**src/rtl/imem_pkg.sv**
```systemverilog
// Shared types and constants for the instruction-fetch controller.
// Latency: n/a (types and a pure helper function only).
// Backpressure: n/a.
package imem_pkg;

    localparam int ADDR_W = 15;
    localparam int DATA_W = 32;

    localparam logic [ADDR_W-1:0] RESET_PC = 15'h0000;

    // One buffered fetch: the instruction word and the byte address it came from.
    typedef struct packed {
        logic [ADDR_W-1:0] pc;
        logic [DATA_W-1:0] inst;
    } fetch_entry_t;

    // Force a byte address onto a 4-byte instruction boundary.
    function automatic logic [ADDR_W-1:0] word_align(input logic [ADDR_W-1:0] addr);
        return {addr[ADDR_W-1:2], 2'b00};
    endfunction

endpackage

```
**src/rtl/fetch_fifo.sv**
```systemverilog
// Small FIFO of fetched {pc, inst} entries sitting between memory return and decode.
// Latency: a push is visible at the head the cycle after; head is read straight from storage.
// Backpressure: pushes beyond DEPTH are ignored unless a pop frees a slot the same cycle; flush empties it.
//
// Ports: clk/reset (sync, active-high); push/push_entry write the tail;
//        pop consumes the head; flush discards all entries; head/count report state.
module fetch_fifo
    import imem_pkg::*;
#(
    parameter int DEPTH = 2,
    localparam int PW = (DEPTH > 1) ? $clog2(DEPTH) : 1,
    localparam int CW = $clog2(DEPTH + 1)
) (
    input  logic          clk,
    input  logic          reset,
    input  logic          push,
    input  fetch_entry_t  push_entry,
    input  logic          pop,
    input  logic          flush,
    output fetch_entry_t  head,
    output logic [CW-1:0] count
);

    fetch_entry_t  mem [DEPTH];
    logic [PW-1:0] rd_ptr;
    logic [PW-1:0] wr_ptr;
    logic          do_push;
    logic          do_pop;

    // Pointers wrap explicitly so DEPTH need not be a power of two.
    function automatic logic [PW-1:0] ptr_inc(input logic [PW-1:0] p);
        return (p == PW'(DEPTH - 1)) ? '0 : p + PW'(1);
    endfunction

    assign do_pop  = pop && (count != '0);
    assign do_push = push && ((count < CW'(DEPTH)) || do_pop);
    assign head    = mem[rd_ptr];

    // Storage is cleared on reset so the head reads as zero until the first push.
    always_ff @(posedge clk) begin
        if (reset) begin
            rd_ptr <= '0;
            wr_ptr <= '0;
            count  <= '0;
            for (int i = 0; i < DEPTH; i++) begin
                mem[i] <= '0;
            end
        end else if (flush) begin
            rd_ptr <= '0;
            wr_ptr <= '0;
            count  <= '0;
        end else begin
            if (do_push) begin
                mem[wr_ptr] <= push_entry;
                wr_ptr      <= ptr_inc(wr_ptr);
            end
            if (do_pop) begin
                rd_ptr <= ptr_inc(rd_ptr);
            end
            unique case ({do_push, do_pop})
                2'b10:   count <= count + CW'(1);
                2'b01:   count <= count - CW'(1);
                default: count <= count;
            endcase
        end
    end

endmodule

```
**src/rtl/imem_fetch_ctrl.sv**
```systemverilog
// Instruction-fetch controller: issues one word fetch per cycle, buffers returns, hands them to decode.
// Latency: issue in cycle t is presented with out_valid in cycle t+MEM_LAT+1; redirect target at r+MEM_LAT+2.
// Backpressure: issue stalls while buffered + in-flight fetches would exceed DEPTH; nothing is dropped.
//
// Ports: clk/reset (sync, active-high); imem_req/imem_addr/imem_data to the memory;
//        redirect_valid/redirect_pc from branch resolution; out_valid/out_ready/out_inst/out_pc
//        to decode; align_err is a sticky flag for misaligned redirect targets.
module imem_fetch_ctrl
    import imem_pkg::*;
#(
    parameter int                MEM_LAT  = 0,
    parameter int                DEPTH    = 2,
    parameter logic [ADDR_W-1:0] RESET_PC = imem_pkg::RESET_PC
) (
    input  logic              clk,
    input  logic              reset,
    output logic              imem_req,
    output logic [ADDR_W-1:0] imem_addr,
    input  logic [DATA_W-1:0] imem_data,
    input  logic              redirect_valid,
    input  logic [ADDR_W-1:0] redirect_pc,
    output logic              out_valid,
    input  logic              out_ready,
    output logic [DATA_W-1:0] out_inst,
    output logic [ADDR_W-1:0] out_pc,
    output logic              align_err
);

    localparam int CW = $clog2(DEPTH + 1);

    logic [ADDR_W-1:0] fetch_pc;
    logic              epoch;
    logic [CW-1:0]     count;
    logic [4:0]        inflight;
    logic [4:0]        occupancy;

    logic              ret_vld;
    logic              ret_ep;
    logic [ADDR_W-1:0] ret_pc;

    logic              push;
    logic              pop;
    fetch_entry_t      push_entry;
    fetch_entry_t      head;

    // Pops are deliberately not credited here: space is only reused once it is actually free.
    assign occupancy = 5'(count) + inflight;
    assign imem_req  = !reset && !redirect_valid && (occupancy < 5'(DEPTH));
    assign imem_addr = fetch_pc;

    always_ff @(posedge clk) begin
        if (reset) begin
            fetch_pc  <= RESET_PC;
            epoch     <= 1'b0;
            align_err <= 1'b0;
        end else if (redirect_valid) begin
            fetch_pc <= word_align(redirect_pc);
            epoch    <= ~epoch;
            if (redirect_pc[1:0] != 2'b00) begin
                align_err <= 1'b1;
            end
        end else if (imem_req) begin
            fetch_pc <= fetch_pc + ADDR_W'(4);
        end
    end

    generate
        if (MEM_LAT == 0) begin : g_comb_mem
            // Combinational memory: the word for this cycle's issue is already on imem_data.
            assign ret_vld  = imem_req;
            assign ret_pc   = fetch_pc;
            assign ret_ep   = epoch;
            assign inflight = '0;
        end else begin : g_tracker
            logic [MEM_LAT-1:0] trk_vld;
            logic [MEM_LAT-1:0] trk_ep;
            logic [ADDR_W-1:0]  trk_pc [MEM_LAT];

            always_ff @(posedge clk) begin
                if (reset) begin
                    trk_vld <= '0;
                    trk_ep  <= '0;
                    for (int i = 0; i < MEM_LAT; i++) begin
                        trk_pc[i] <= '0;
                    end
                end else begin
                    trk_vld[0] <= imem_req;
                    trk_ep[0]  <= epoch;
                    trk_pc[0]  <= fetch_pc;
                    for (int i = 1; i < MEM_LAT; i++) begin
                        trk_vld[i] <= trk_vld[i-1];
                        trk_ep[i]  <= trk_ep[i-1];
                        trk_pc[i]  <= trk_pc[i-1];
                    end
                end
            end

            // Stale-epoch fetches will be dropped, so they do not reserve buffer space.
            // This lets the redirect target issue the very next cycle.
            always_comb begin
                inflight = '0;
                for (int i = 0; i < MEM_LAT; i++) begin
                    if (trk_vld[i] && (trk_ep[i] == epoch)) begin
                        inflight = inflight + 5'd1;
                    end
                end
            end

            assign ret_vld = trk_vld[MEM_LAT-1];
            assign ret_pc  = trk_pc[MEM_LAT-1];
            assign ret_ep  = trk_ep[MEM_LAT-1];
        end
    endgenerate

    // A redirect outranks any return landing in the same cycle.
    assign push       = ret_vld && (ret_ep == epoch) && !redirect_valid;
    assign push_entry = '{pc: ret_pc, inst: imem_data};
    assign pop        = out_valid && out_ready;

    fetch_fifo #(
        .DEPTH (DEPTH)
    ) u_fifo (
        .clk        (clk),
        .reset      (reset),
        .push       (push),
        .push_entry (push_entry),
        .pop        (pop),
        .flush      (redirect_valid),
        .head       (head),
        .count      (count)
    );

    assign out_valid = (count != '0);
    assign out_inst  = head.inst;
    assign out_pc    = head.pc;

endmodule

```
**config.mk**
```make
export PLATFORM = asap7
export DESIGN_NAME = imem_fetch_ctrl
export DESIGN_NICKNAME = d
export VERILOG_FILES = /design/src/rtl/imem_pkg.sv /design/src/rtl/fetch_fifo.sv /design/src/rtl/imem_fetch_ctrl.sv
export SDC_FILE = /design/constraint.sdc
export NUM_CORES = 1
export LEC_CHECK = 0
export ABC_AREA = 1
export BUFFER_PORTS_ARGS = -buffer_cell BUFx2_ASAP7_75t_R
export CAP_MARGIN = 20
export CORE_MARGIN = 0.75
export CORE_UTILIZATION = 54
export CORNER = WC
export CTS_BUF_LIST = BUFx16f_ASAP7_75t_R
export CTS_CLUSTER_DIAMETER = 8
export DETAILED_ROUTE_END_ITERATION = 8
export GPL_ROUTABILITY_DRIVEN = 0
export PLACE_DENSITY = 0.8
export SYNTH_ARGS = -nofsm -noshare
export SYNTH_HDL_FRONTEND = slang
export SYNTH_SLANG_ARGS = --single-unit
```
**constraint.sdc**
```tcl
# times in ps, capacitances in fF
create_clock -name clk -period 450 [get_ports clk]
set_input_delay 22.5 -clock clk [delete_from_list [all_inputs] [get_ports clk]]
set_output_delay 22.5 -clock clk [all_outputs]
set_load 5 [all_outputs]
```
# Word-level counts from Yosys, hierarchy flattened
# Memory sizes are Yosys's and may differ from the RTL's. A register that Yosys moved wholly into a read port is not among the register bits.
# Index checks and enable logic that the tools add are counted.
# totals
mem_bits_rw	94
ff_bits	20
elab_cells	48
mem_count	1
out_inout_bits	65
# memory_table
memory	words	width	rd	rd_clocked_by_memory_dff	write_ports	line_no	rtl
u_fifo.mem	2	47	1	1	2	fetch_fifo.sv:24	fetch_entry_t mem [DEPTH];
# op_classes
reduce_logical	16
order_cmp	2
eq_ne	2
n_mux	16
n_addsub	5
# ops
cell	n
47-bit 2-to-1 mux	1
47-bit OR reduction	1
15-bit 2-to-1 mux	2
15-bit by 3-bit adder with 15-bit output (second input constant)	1
1-bit 2-to-1 mux	12
2-bit nonzero test	4
1-bit logical AND	6
2-bit < comparator (second input constant)	2
2-bit one-hot mux with 2 select lines	1
1-bit adder (second input constant)	2
2-bit by 1-bit adder with 2-bit output (second input constant)	1
2-bit by 1-bit == test with 1-bit output (second input constant)	1
2-bit == test (second input constant)	1
1-bit logical NOT	2
2-bit AND reduction	1
2-bit OR reduction	1
2-bit by 1-bit subtractor with 2-bit output (second input constant)	1
1-bit logical OR	1

# Longest topological paths before layout
# Gate-level depths: netlist (run 1).
# depth
word_depth	11
depth_mapped	8

# Modules after synthesis
# A second synthesis (run 1) with hierarchy kept.
# hier_totals
cells_unflattened	631
area_unflattened_um2	86.139
# by_module_without_submodules
module	area_each_um2	cells_per_inst	n_inst
fetch_fifo	70.319	497	1
imem_fetch_ctrl	15.819	134	1

# Worst setup path before layout (run 1)
# OpenSTA, ideal clock, no wires.
# synth_path
kind	register -> register
start	register fetch_pc[2] (netlist: imem_addr[2])
end	register fetch_pc[14] (netlist: imem_addr[14])
setup_time_ps	29.9
setup_slack_ps	80.0
period_less_slack_ps	370.0
path_stages_with_launch	8
arrival_time_ps	340.1
path_cell_list	DFFHQNx1 NOR2x1 NAND2x1 NOR2x1 NAND2x1 AND2x2 OAI21x1 AOI21x1
# synth_via
elab_chain_cells	3
# synth_lines
element	line_no	rtl
from (decl)	imem_fetch_ctrl.sv:31	logic [ADDR_W-1:0] fetch_pc;
from (signal assigned)	imem_fetch_ctrl.sv:57	fetch_pc <= word_align(redirect_pc);
from (signal assigned)	imem_fetch_ctrl.sv:63	fetch_pc <= fetch_pc + ADDR_W'(4);
15-bit by 3-bit adder with 15-bit output	imem_fetch_ctrl.sv:63	
15-bit 2-to-1 mux	imem_fetch_ctrl.sv:62	end else if (imem_req) begin
15-bit 2-to-1 mux	imem_fetch_ctrl.sv:56	end else if (redirect_valid) begin
# Every way passes these cells. The select of a mux whose other input is x is not followed.
# A chain may end at the register's enable or synchronous reset.

==> results.sh, run 1 <==
export IMPL_run_status="completed"
export IMPL_detailedRoute_firstIterationViolations=85
export IMPL_die_width_microns=12.9
export IMPL_grt_start_max_net_pins=63
export IMPL_crit_path_max_fo=28
export IMPL_worst_setup_path_type="register to primary output"
export IMPL_synth_ff_latch_count=109
export IMPL_post_drt_via_cell_ratio=6.59
export IMPL_cts_setup_buffers=0
export IMPL_area_delta_synth_final_pct=21.7
export IMPL_p_leak_nw=1010
export IMPL_cts_buffers_inserted=9
export IMPL_report_power_total_uw=543
export IMPL_synthMostInstantiatedCell="DFFHQNx1_ASAP7_75t_R"
export IMPL_grt_pass1_wl_microns=2150
export IMPL_floorplan_initialDensity=0.544
export IMPL_worst_ir_drop_vdd_uv=3460
export IMPL_overflow=0
export IMPL_drv_slew=0
export IMPL_hold_slack_ps=12.0
export IMPL_critPathBufInv=2
export IMPL_setup_total_negative_slack_ps=0
export IMPL_clk_pin_slew_ps=19
export IMPL_hold_path_class="input pin to register"
export IMPL_reg2reg_setup_slack_ps=43
export IMPL_fp_dieH_microns=12.9
export IMPL_post_synth_inst_count=533
export IMPL_critPathLaunchType="register"
export IMPL_worst_pin_slew_ps=213
export IMPL_setup_violations_final=0
export IMPL_dominantRegCellSynth="DFFHQNx1_ASAP7_75t_R"
export IMPL_routed_wl_microns=1320
export IMPL_clk_latency_ps=67
export IMPL_cts_root_buf="BUFx16f_ASAP7_75t_R"
export IMPL_slowest_cell_on_the_critical_path="BUFx2_ASAP7_75t_R"
export IMPL_yosysSeqAreaShare=0.452
export IMPL_clk_skew_ps=5.33
export IMPL_synthDominantAreaCellType="DFFHQNx1_ASAP7_75t_R"
export IMPL_post_cts_hold_buffers=37
export IMPL_critical_path_top_delay_family="buffers and inverters"
export IMPL_number_of_antenna_diodes=0
export IMPL_layout_cell_share_with_drive_strength_beyond_1=0.339
export IMPL_worst_path_most_repeated_cell="BUFx2_ASAP7_75t_R"
export IMPL_fin_crit_ps=423
export IMPL_row_count=42
export IMPL_nNetsFinal=718
export IMPL_critical_path_cell_chain="BUFx2, NOR2x1, AO21x1, BUFx2"
export IMPL_gr_usage_all_layers=0.100
export IMPL_critical_path_endpoint_type="primary output"
export IMPL_post_synth_top_area_fraction=0.452
export IMPL_routed_wire_length_per_instance_microns=1.74
export IMPL_maxCapViolCount=0
export IMPL_h_tree_depth=3
export IMPL_timing_critical_path_required_ps=428
export IMPL_synthArstFlopShare=0
export IMPL_max_stage_delay_ps=108
export IMPL_cellPowerDensity_nw_per_um2=6350
export IMPL_synth_top_cells_by_area="DFFHQNx1_ASAP7_75t_R, AO22x1_ASAP7_75t_R, NOR2x1_ASAP7_75t_R, AO21x1_ASAP7_75t_R, AO22x2_ASAP7_75t_R"
export IMPL_dpl_hpwl_microns=906
export IMPL_num_io_pins=116
export IMPL_clock_sinks=109
export IMPL_rsz0062_at_grt="no"
export IMPL_ys_top_cells_by_count="DFFHQNx1_ASAP7_75t_R, INVx1_ASAP7_75t_R, NOR2x1_ASAP7_75t_R"
export IMPL_finalHoldViolations=0
export IMPL_total_area_of_multi_input_combinational_cells_sq_um=31.0
export IMPL_post_route_period_util=0.939
export IMPL_register_area_sq_um=31.8
export IMPL_io_buffers=111
export IMPL_route_vias_total=4980
export IMPL_max_clock_path_buffers=2
export IMPL_maxSlewHeadroom=0.335
export IMPL_die_area_sq_um=167
export IMPL_floorplan_core_area_sq_um=129
export IMPL_drt_first_pass_iters=2
export IMPL_synthesis_area_sq_um=70.2
export IMPL_synthesized_area_divided_by_synthesized_cell_count_sq_um=0.132
export IMPL_num_fill_cells=625
export IMPL_drc=0
export IMPL_tritoncts_clock_tree="done"
export IMPL_detail_route_antenna_nets=0
export IMPL_worst_endpoint_arrival_ps=400
export IMPL_cts_resized_gates=0
export IMPL_synth_lib_cells_used_distinct=31
export IMPL_synthesis_yosys_warnings=1
export IMPL_first_global_vias=4768
export IMPL_clock_fmax_ghz=2.37
logic make-up (layout without fill, tap and decap cells):
kind of cell / after synthesis / count (layout) / share of synthesized area
XOR/XNOR: 2 / 2 / 0.00457
flip-flops: 109 / 109 / 0.452
AND/OR/NAND/NOR: 103 / 103 / 0.135
other: 1 / 4 / 0.000623
AO/OA/AOI/OAI: 178 / 178 / 0.302
buffers and inverters: 140 / 276 / 0.105
final timing paths:
kind | from | endpoint | cells past startpoint
setup / recovery | register | out_inst[19] | 4
setup reg to reg | imem_addr[2] | imem_addr[14] | 7
hold / removal | reset | imem_addr[8] | 4
hold reg to reg | imem_addr[12] | u_fifo.mem[1][44] | 1
metal layers:
| layer | global-route usage | routed length [microns] |
|---|---|---|
| M7 | 0 | 0 |
| M6 | 0 | 0 |
| M2 | 0.231 | 515 |
| M3 | 0.191 | 612 |
| M4 | 0.0295 | 128 |
| M5 | 0.0444 | 62 |
power by group:
group,switching [mW],internal [mW]
Sequential,0.00537,0.240
Clock,0.0841,0.134
Combinational,0.0469,0.0315
stage by stage:
step	cell area, sq um	utilization	std cells	worst slack (ps)
global route	85.5	0.662	756	13.3
detailed placement	78.9	0.611	703	47.2
floorplan	70.4	-	536	80.0
global placement	78.9	0.611	703	50.2
finish	85.5	0.662	756	27.5
CTS	85.5	0.662	756	29.9
sequential cells by signal (all words and copies together) (netlist names), named ones only:
| register | flops |
|---|---|
| u_fifo.wr_ptr | 1 |
| u_fifo.mem | 90 |
| u_fifo.rd_ptr | 1 |
| u_fifo.count | 2 |
| align_err | 1 |
| imem_addr | 13 |
cell usage in the layout (no fill, tap or decap), drive strengths merged:
cell type,n
AND2,6
AND3,4
AO21,56
AO22,77
AO221,1
AO32,1
AOI21,11
AOI211,1
AOI22,2
AOI221,1
BUF,168
DFFHQN,109
INV,108
NAND2,25
NAND3,2
NOR2,64
NOR3,1
OA21,4
OA211,2
OAI21,9
OAI22,13
OR2,1
TIELO,4
XOR2,2
area by class of cell:
cell class	instances	area share
inverter	103	0.0544
clock inverter	5	0.00392
tie	4	0.00205
timing repair buffer	157	0.135
clock buffer	11	0.0413
sequential	109	0.372
tap	84	0.0286
multi-input combinational	283	0.363
worst min-delay path: stages:
cell and delay [ps]:
BUFx2_ASAP7_75t_R 28, INVx4_ASAP7_75t_R 20, OAI21x1_ASAP7_75t_R 13, NOR2x1_ASAP7_75t_R 12
Power figures use the tool's default switching activity.
==> inputs of run 2 (changes only) <==
BUFFER_PORTS_ARGS = -buffer_cell BUFx4_ASAP7_75t_R   (was -buffer_cell BUFx2_ASAP7_75t_R)
==> run 2 against run 1 <==
Compared with the run above:
- combinational power grew 6.6%
- count of clock-buffer cells in the layout shrank 1
- non-clock buffer count shrank 32
- design area grew 0.80%
- die area is the same
- sequential power is essentially flat
- wire length shrank 1.1%
- sequential cell count is the same
- fmax shrank 2.1%
- highest routed layer unchanged
- critical path depth is the same
- critical path type unchanged
==> results.sh, run 2 (synthesized netlist as in run 1, its figures left out) <==
export IMPL_run_status="completed"
export IMPL_post_route_period_util=0.959
export IMPL_largest_reg_flops=90
export IMPL_die_area_sq_um=167
export IMPL_io_buffers=111
export IMPL_detailedRoute_firstIterationViolations=86
export IMPL_nNetsFinal=686
export IMPL_dr_wl_m4_microns=130
export IMPL_clk_skew_ps=5.11
export IMPL_critical_path_endpoint_type="primary output"
export IMPL_crit_path_max_fo=57
export IMPL_worst_setup_path_type="register to primary output"
export IMPL_detail_route_antenna_nets=0
export IMPL_first_global_vias=4706
export IMPL_worst_endpoint_arrival_ps=409
export IMPL_num_fill_cells=660
export IMPL_cellPowerDensity_nw_per_um2=6240
export IMPL_num_io_pins=116
export IMPL_clk_latency_ps=67
export IMPL_fp_dieH_microns=12.9
export IMPL_dpl_cell_area_sq_um=82.3
export IMPL_grt_pass1_wl_microns=2150
export IMPL_routed_wl_microns=1300
export IMPL_area_delta_synth_final_pct=22.7
export IMPL_maxCapViolCount=0
export IMPL_critPathLaunchType="register"
export IMPL_max_flop_register="u_fifo.mem"
export IMPL_drc=0
export IMPL_setup_total_negative_slack_ps=0
export IMPL_rsz0062_at_grt="no"
export IMPL_number_of_antenna_diodes=0
export IMPL_mostFrequentLayoutCell="BUFx4_ASAP7_75t_R"
export IMPL_drt_first_pass_iters=3
export IMPL_clk_pin_slew_ps=19
export IMPL_layout_cell_share_with_drive_strength_beyond_1=0.305
export IMPL_floorplan_core_area_sq_um=129
export IMPL_drv_slew=0
export IMPL_route_vias_total=4810
export IMPL_p_leak_nw=1100
export IMPL_cts_root_buf="BUFx16f_ASAP7_75t_R"
export IMPL_finalInstanceArea_sq_um=86.2
export IMPL_routed_wire_length_per_instance_microns=1.80
export IMPL_maxSlewHeadroom=0.369
export IMPL_cts_buffers_inserted=9
export IMPL_layout_core_utilization=0.667
export IMPL_hold_slack_ps=3.29
export IMPL_m3_length_microns=605
export IMPL_tritoncts_clock_tree="done"
export IMPL_max_clock_path_buffers=2
export IMPL_cts_setup_buffers=0
export IMPL_overflow=0
export IMPL_gr_usage_all_layers=0.100
export IMPL_register_area_sq_um=31.8
export IMPL_h_tree_depth=3
export IMPL_detail_route_wirelength_m2_microns=515
export IMPL_clock_fmax_ghz=2.32
export IMPL_total_area_of_multi_input_combinational_cells_sq_um=31.0
export IMPL_row_count=42
export IMPL_worst_pin_slew_ps=202
export IMPL_layout_common_cells="BUFx4_ASAP7_75t_R, DFFHQNx1_ASAP7_75t_R, INVx1_ASAP7_75t_R"
export IMPL_worst_ir_drop_vdd_uv=2630
export IMPL_timing_critical_path_required_ps=428
export IMPL_die_width_microns=12.9
export IMPL_post_drt_via_cell_ratio=6.64
export IMPL_dpl_hpwl_microns=946
export IMPL_hold_path_class="input pin to register"
export IMPL_finalHoldViolations=0
export IMPL_setup_violations_final=0
export IMPL_floorplan_initialDensity=0.544
export IMPL_grt_start_max_net_pins=58
export IMPL_clock_sinks=109
export IMPL_fin_crit_ps=432
-- run 2: final cells by class --
class | instances | share of cell area
Sequential cell | 109 | 0.369
Multi-Input combinational cell | 283 | 0.360
Timing Repair Buffer | 125 | 0.144
Inverter | 103 | 0.0540
Clock buffer | 10 | 0.0372
Tap cell | 84 | 0.0284
Clock inverter | 6 | 0.00508
Tie cell | 4 | 0.00203
-- run 2: metal layers --
layer | GRT usage | share of wire
M7 | 0 | 0
M6 | 0 | 0
M5 | 0.0372 | 0.041
M4 | 0.0302 | 0.10
M3 | 0.194 | 0.46
M2 | 0.231 | 0.39
-- run 2: final timing paths --
path | startpoint | slack [ps] | cells after the start | to
hold / removal | imem_data[0] | 3 | 2 | u_fifo.mem[1][0]
setup reg to reg | imem_addr[2] | 33 | 7 | imem_addr[14]
hold reg to reg | imem_addr[14] | 79 | 1 | u_fifo.mem[1][46]
setup / recovery | register | 18 | 4 | out_inst[0]
-- run 2: report_power, final --
| group | leakage (nW) | total (mW) | internal [mW] | switching (mW) |
|---|---|---|---|---|
| combinational | 733 | 0.0843 | 0.0375 | 0.0461 |
| clock | 77.1 | 0.208 | 0.123 | 0.0844 |
| sequential | 290 | 0.246 | 0.240 | 0.00528 |
-- run 2: worst max-delay path, stage by stage, from the launching register on --
cell	delay [ps]
DFFHQNx3_ASAP7_75t_R	90
BUFx5_ASAP7_75t_R	82
NOR2x1_ASAP7_75t_R	40
AO21x1_ASAP7_75t_R	42
BUFx4_ASAP7_75t_R	50
-- run 2: timing repair --
action / 4_1_cts / 5_1_grt
resized for setup: 0 / 0
hold buffers: 2 / 1
endpoints found under the hold margin: 3 / 1
-- run 2: through the flow --
stage          setup WS [ps]  total power, mW  cells
2_1_floorplan           80.0            0.307    536
3_3_place_gp            41.7            0.336    705
3_5_place_dp            35.8            0.336    705
4_1_cts                 32.3            0.541    723
5_1_grt                 5.65            0.551    724
6_report                18.4            0.538    724
==> inputs of run 3 (changes only) <==
CAP_MARGIN = unset   (was 20)
CORE_MARGIN = 1.2   (was 0.75)
==> run 3 against run 2 <==
Compared with the run above:
- power shrank 2.5%
- clock power fell by 7%
- sequential power about the same
- fmax up 5.7%
- register-to-register slack gained 9 ps
- first-iteration DRC count decreased by 30%
- design area up 0.32%
- via count up 1.9%
- critical endpoint is now imem_addr[14]
- largest cell class unchanged
==> results.sh, run 3 (synthesized netlist as in run 1, its figures left out) <==
export IMPL_stages_on_the_worst_setup_path=7
export IMPL_grt_pass1_wl_microns=2220
export IMPL_clock_fmax_ghz=2.45
export IMPL_route_vias_total=4902
export IMPL_cts_buffers_inserted=9
export IMPL_clk_latency_ps=67
export IMPL_detailedRoute_firstIterationViolations=60
export IMPL_maxSlewHeadroom=0.449
export IMPL_die_area_sq_um=191
export IMPL_critical_path_cell_chain="NOR2x1, NAND2x1, NOR2x1, NAND2x1, AND2x2, OAI21x1, AOI21x1"
export IMPL_fin_crit_ps=408
export IMPL_timing_critical_path_required_ps=493
export IMPL_die_width_microns=13.8
export IMPL_clk_skew_ps=5.59
export IMPL_tritoncts_clock_tree="done"
export IMPL_row_count=41
export IMPL_layout_cell_share_with_drive_strength_beyond_1=0.311
export IMPL_num_fill_cells=659
export IMPL_gr_usage_all_layers=0.0883
export IMPL_drt_first_pass_iters=3
export IMPL_crit_path_max_fo=6
export IMPL_report_power_total_uw=525
export IMPL_layout_core_utilization=0.689
export IMPL_cellPowerDensity_nw_per_um2=6070
export IMPL_nNetsFinal=693
export IMPL_reg2reg_setup_slack_ps=42
export IMPL_number_of_antenna_diodes=0
export IMPL_detail_route_antenna_nets=0
export IMPL_hold_slack_ps=0.109
export IMPL_num_io_pins=116
export IMPL_maxCapViolCount=0
export IMPL_setup_total_negative_slack_ps=0
export IMPL_critical_path_endpoint_type="register"
export IMPL_floorplan_core_area_sq_um=126
export IMPL_mostFrequentLayoutCell="BUFx4_ASAP7_75t_R"
export IMPL_max_flop_register="u_fifo.mem"
export IMPL_dr_wl_m4_microns=131
export IMPL_critical_path_top_delay_family="simple AND/OR/NAND/NOR gates"
export IMPL_cts_root_buf="BUFx16f_ASAP7_75t_R"
export IMPL_max_clock_path_buffers=2
export IMPL_slowest_cell_on_the_critical_path="DFFHQNx1_ASAP7_75t_R"
export IMPL_worstRegToRegCells=7
export IMPL_post_drt_via_cell_ratio=6.72
export IMPL_cts_resized_gates=0
export IMPL_area_delta_synth_final_pct=23.1
export IMPL_finalHoldViolations=0
export IMPL_rr_startpoint="imem_addr[2]"
export IMPL_m3_length_microns=600
export IMPL_max_stage_delay_ps=101
export IMPL_hold_path_class="input pin to register"
export IMPL_p_leak_nw=1110
export IMPL_total_area_of_multi_input_combinational_cells_sq_um=31.0
export IMPL_finish_cell_count_without_fillers=729
export IMPL_worst_setup_path_type="register to register"
export IMPL_run_status="completed"
export IMPL_uppermost_metal_layer_occupied_by_signal_nets="M5"
export IMPL_critical_path_reg2reg_endpoint="imem_addr[14]"
export IMPL_timing_hold_worst_path_depth=3
export IMPL_clock_sinks=109
export IMPL_grt_start_max_net_pins=33
export IMPL_layout_common_cells="BUFx4_ASAP7_75t_R, DFFHQNx1_ASAP7_75t_R, INVx1_ASAP7_75t_R"
export IMPL_setup_violations_final=0
export IMPL_dpl_hpwl_microns=1010
export IMPL_hold_end="imem_addr[10]"
export IMPL_detail_route_wirelength_m2_microns=575
export IMPL_io_buffers=111
export IMPL_fp_dieH_microns=13.8
export IMPL_critPathBufInv=0
export IMPL_routed_wl_microns=1370
export IMPL_setup_worst_path_start="imem_addr[2]"
export IMPL_worst_endpoint_arrival_ps=451
export IMPL_floorplan_initialDensity=0.560
export IMPL_register_area_sq_um=31.8
export IMPL_overflow=0
export IMPL_rsz0062_at_grt="no"
export IMPL_worst_pin_slew_ps=176
export IMPL_worst_ir_drop_vdd_uv=3570
export IMPL_routed_wire_length_per_instance_microns=1.88
export IMPL_drv_slew=0
export IMPL_largest_reg_flops=90
export IMPL_clk_pin_slew_ps=18
export IMPL_worstHoldStart="redirect_pc[10]"
export IMPL_first_global_vias=4631
export IMPL_placed_cells=709
export IMPL_critPathLaunchType="register"
export IMPL_drc=0
export IMPL_post_route_period_util=0.907
export IMPL_h_tree_depth=3
-- run 3: cell types whose count changed in the layout (fill, tap and decap cells not counted), sizes merged --
cell | previous run | this run
BUF | 135 | 141
INV | 109 | 110
-- run 3: repair_timing --
| action | in CTS | in global routing |
|---|---|---|
| hold buffers | 0 | 4 |
| hold endpoints to repair | 0 | 4 |
| setup buffers | 0 | 0 |
-- run 3: worst max path at each step --
stage	slack, ps	to
global placement	64	imem_addr[14]
finish	42	imem_addr[14]
floorplan	80	imem_addr[14]
detailed placement	51	imem_addr[14]
global route	26	imem_addr[14]
CTS	46	imem_addr[14]
-- run 3: power by group --
part / total [mW] / switching, mW / internal, mW
combinational: 0.0852 / 0.0464 / 0.0381
clock: 0.193 / 0.0824 / 0.111
sequential: 0.246 / 0.00542 / 0.240
-- run 3: cell type report --
cell class | count | share of cell area
inverter | 103 | 0.0536
clock inverter | 7 | 0.00506
tap | 82 | 0.0277
tie | 4 | 0.00202
sequential | 109 | 0.368
clock buffer | 9 | 0.0334
multi-input combinational | 283 | 0.359
timing repair buffer | 132 | 0.151
-- run 3: per-stage QoR --
stage	cell area, sq um	setup WS, ps
2_1_floorplan	70.4	80.0
3_3_place_gp	82.8	63.6
3_5_place_dp	82.8	50.7
4_1_cts	86.2	46.3
5_1_grt	86.5	26.1
6_report	86.5	41.8
-- run 3: worst min-delay path, delay by kind of cell --
family / cells / cell delay [ps]
AO/OA/AOI/OAI: 2 / 30
buffers and inverters: 1 / 34
-- run 3: routing by layer --
metal	GRT usage	vias up
M7	0	-
M6	0	0
M5	0.0324	0
M4	0.0285	70
M3	0.158	290
M2	0.217	2581
M1	-	1961
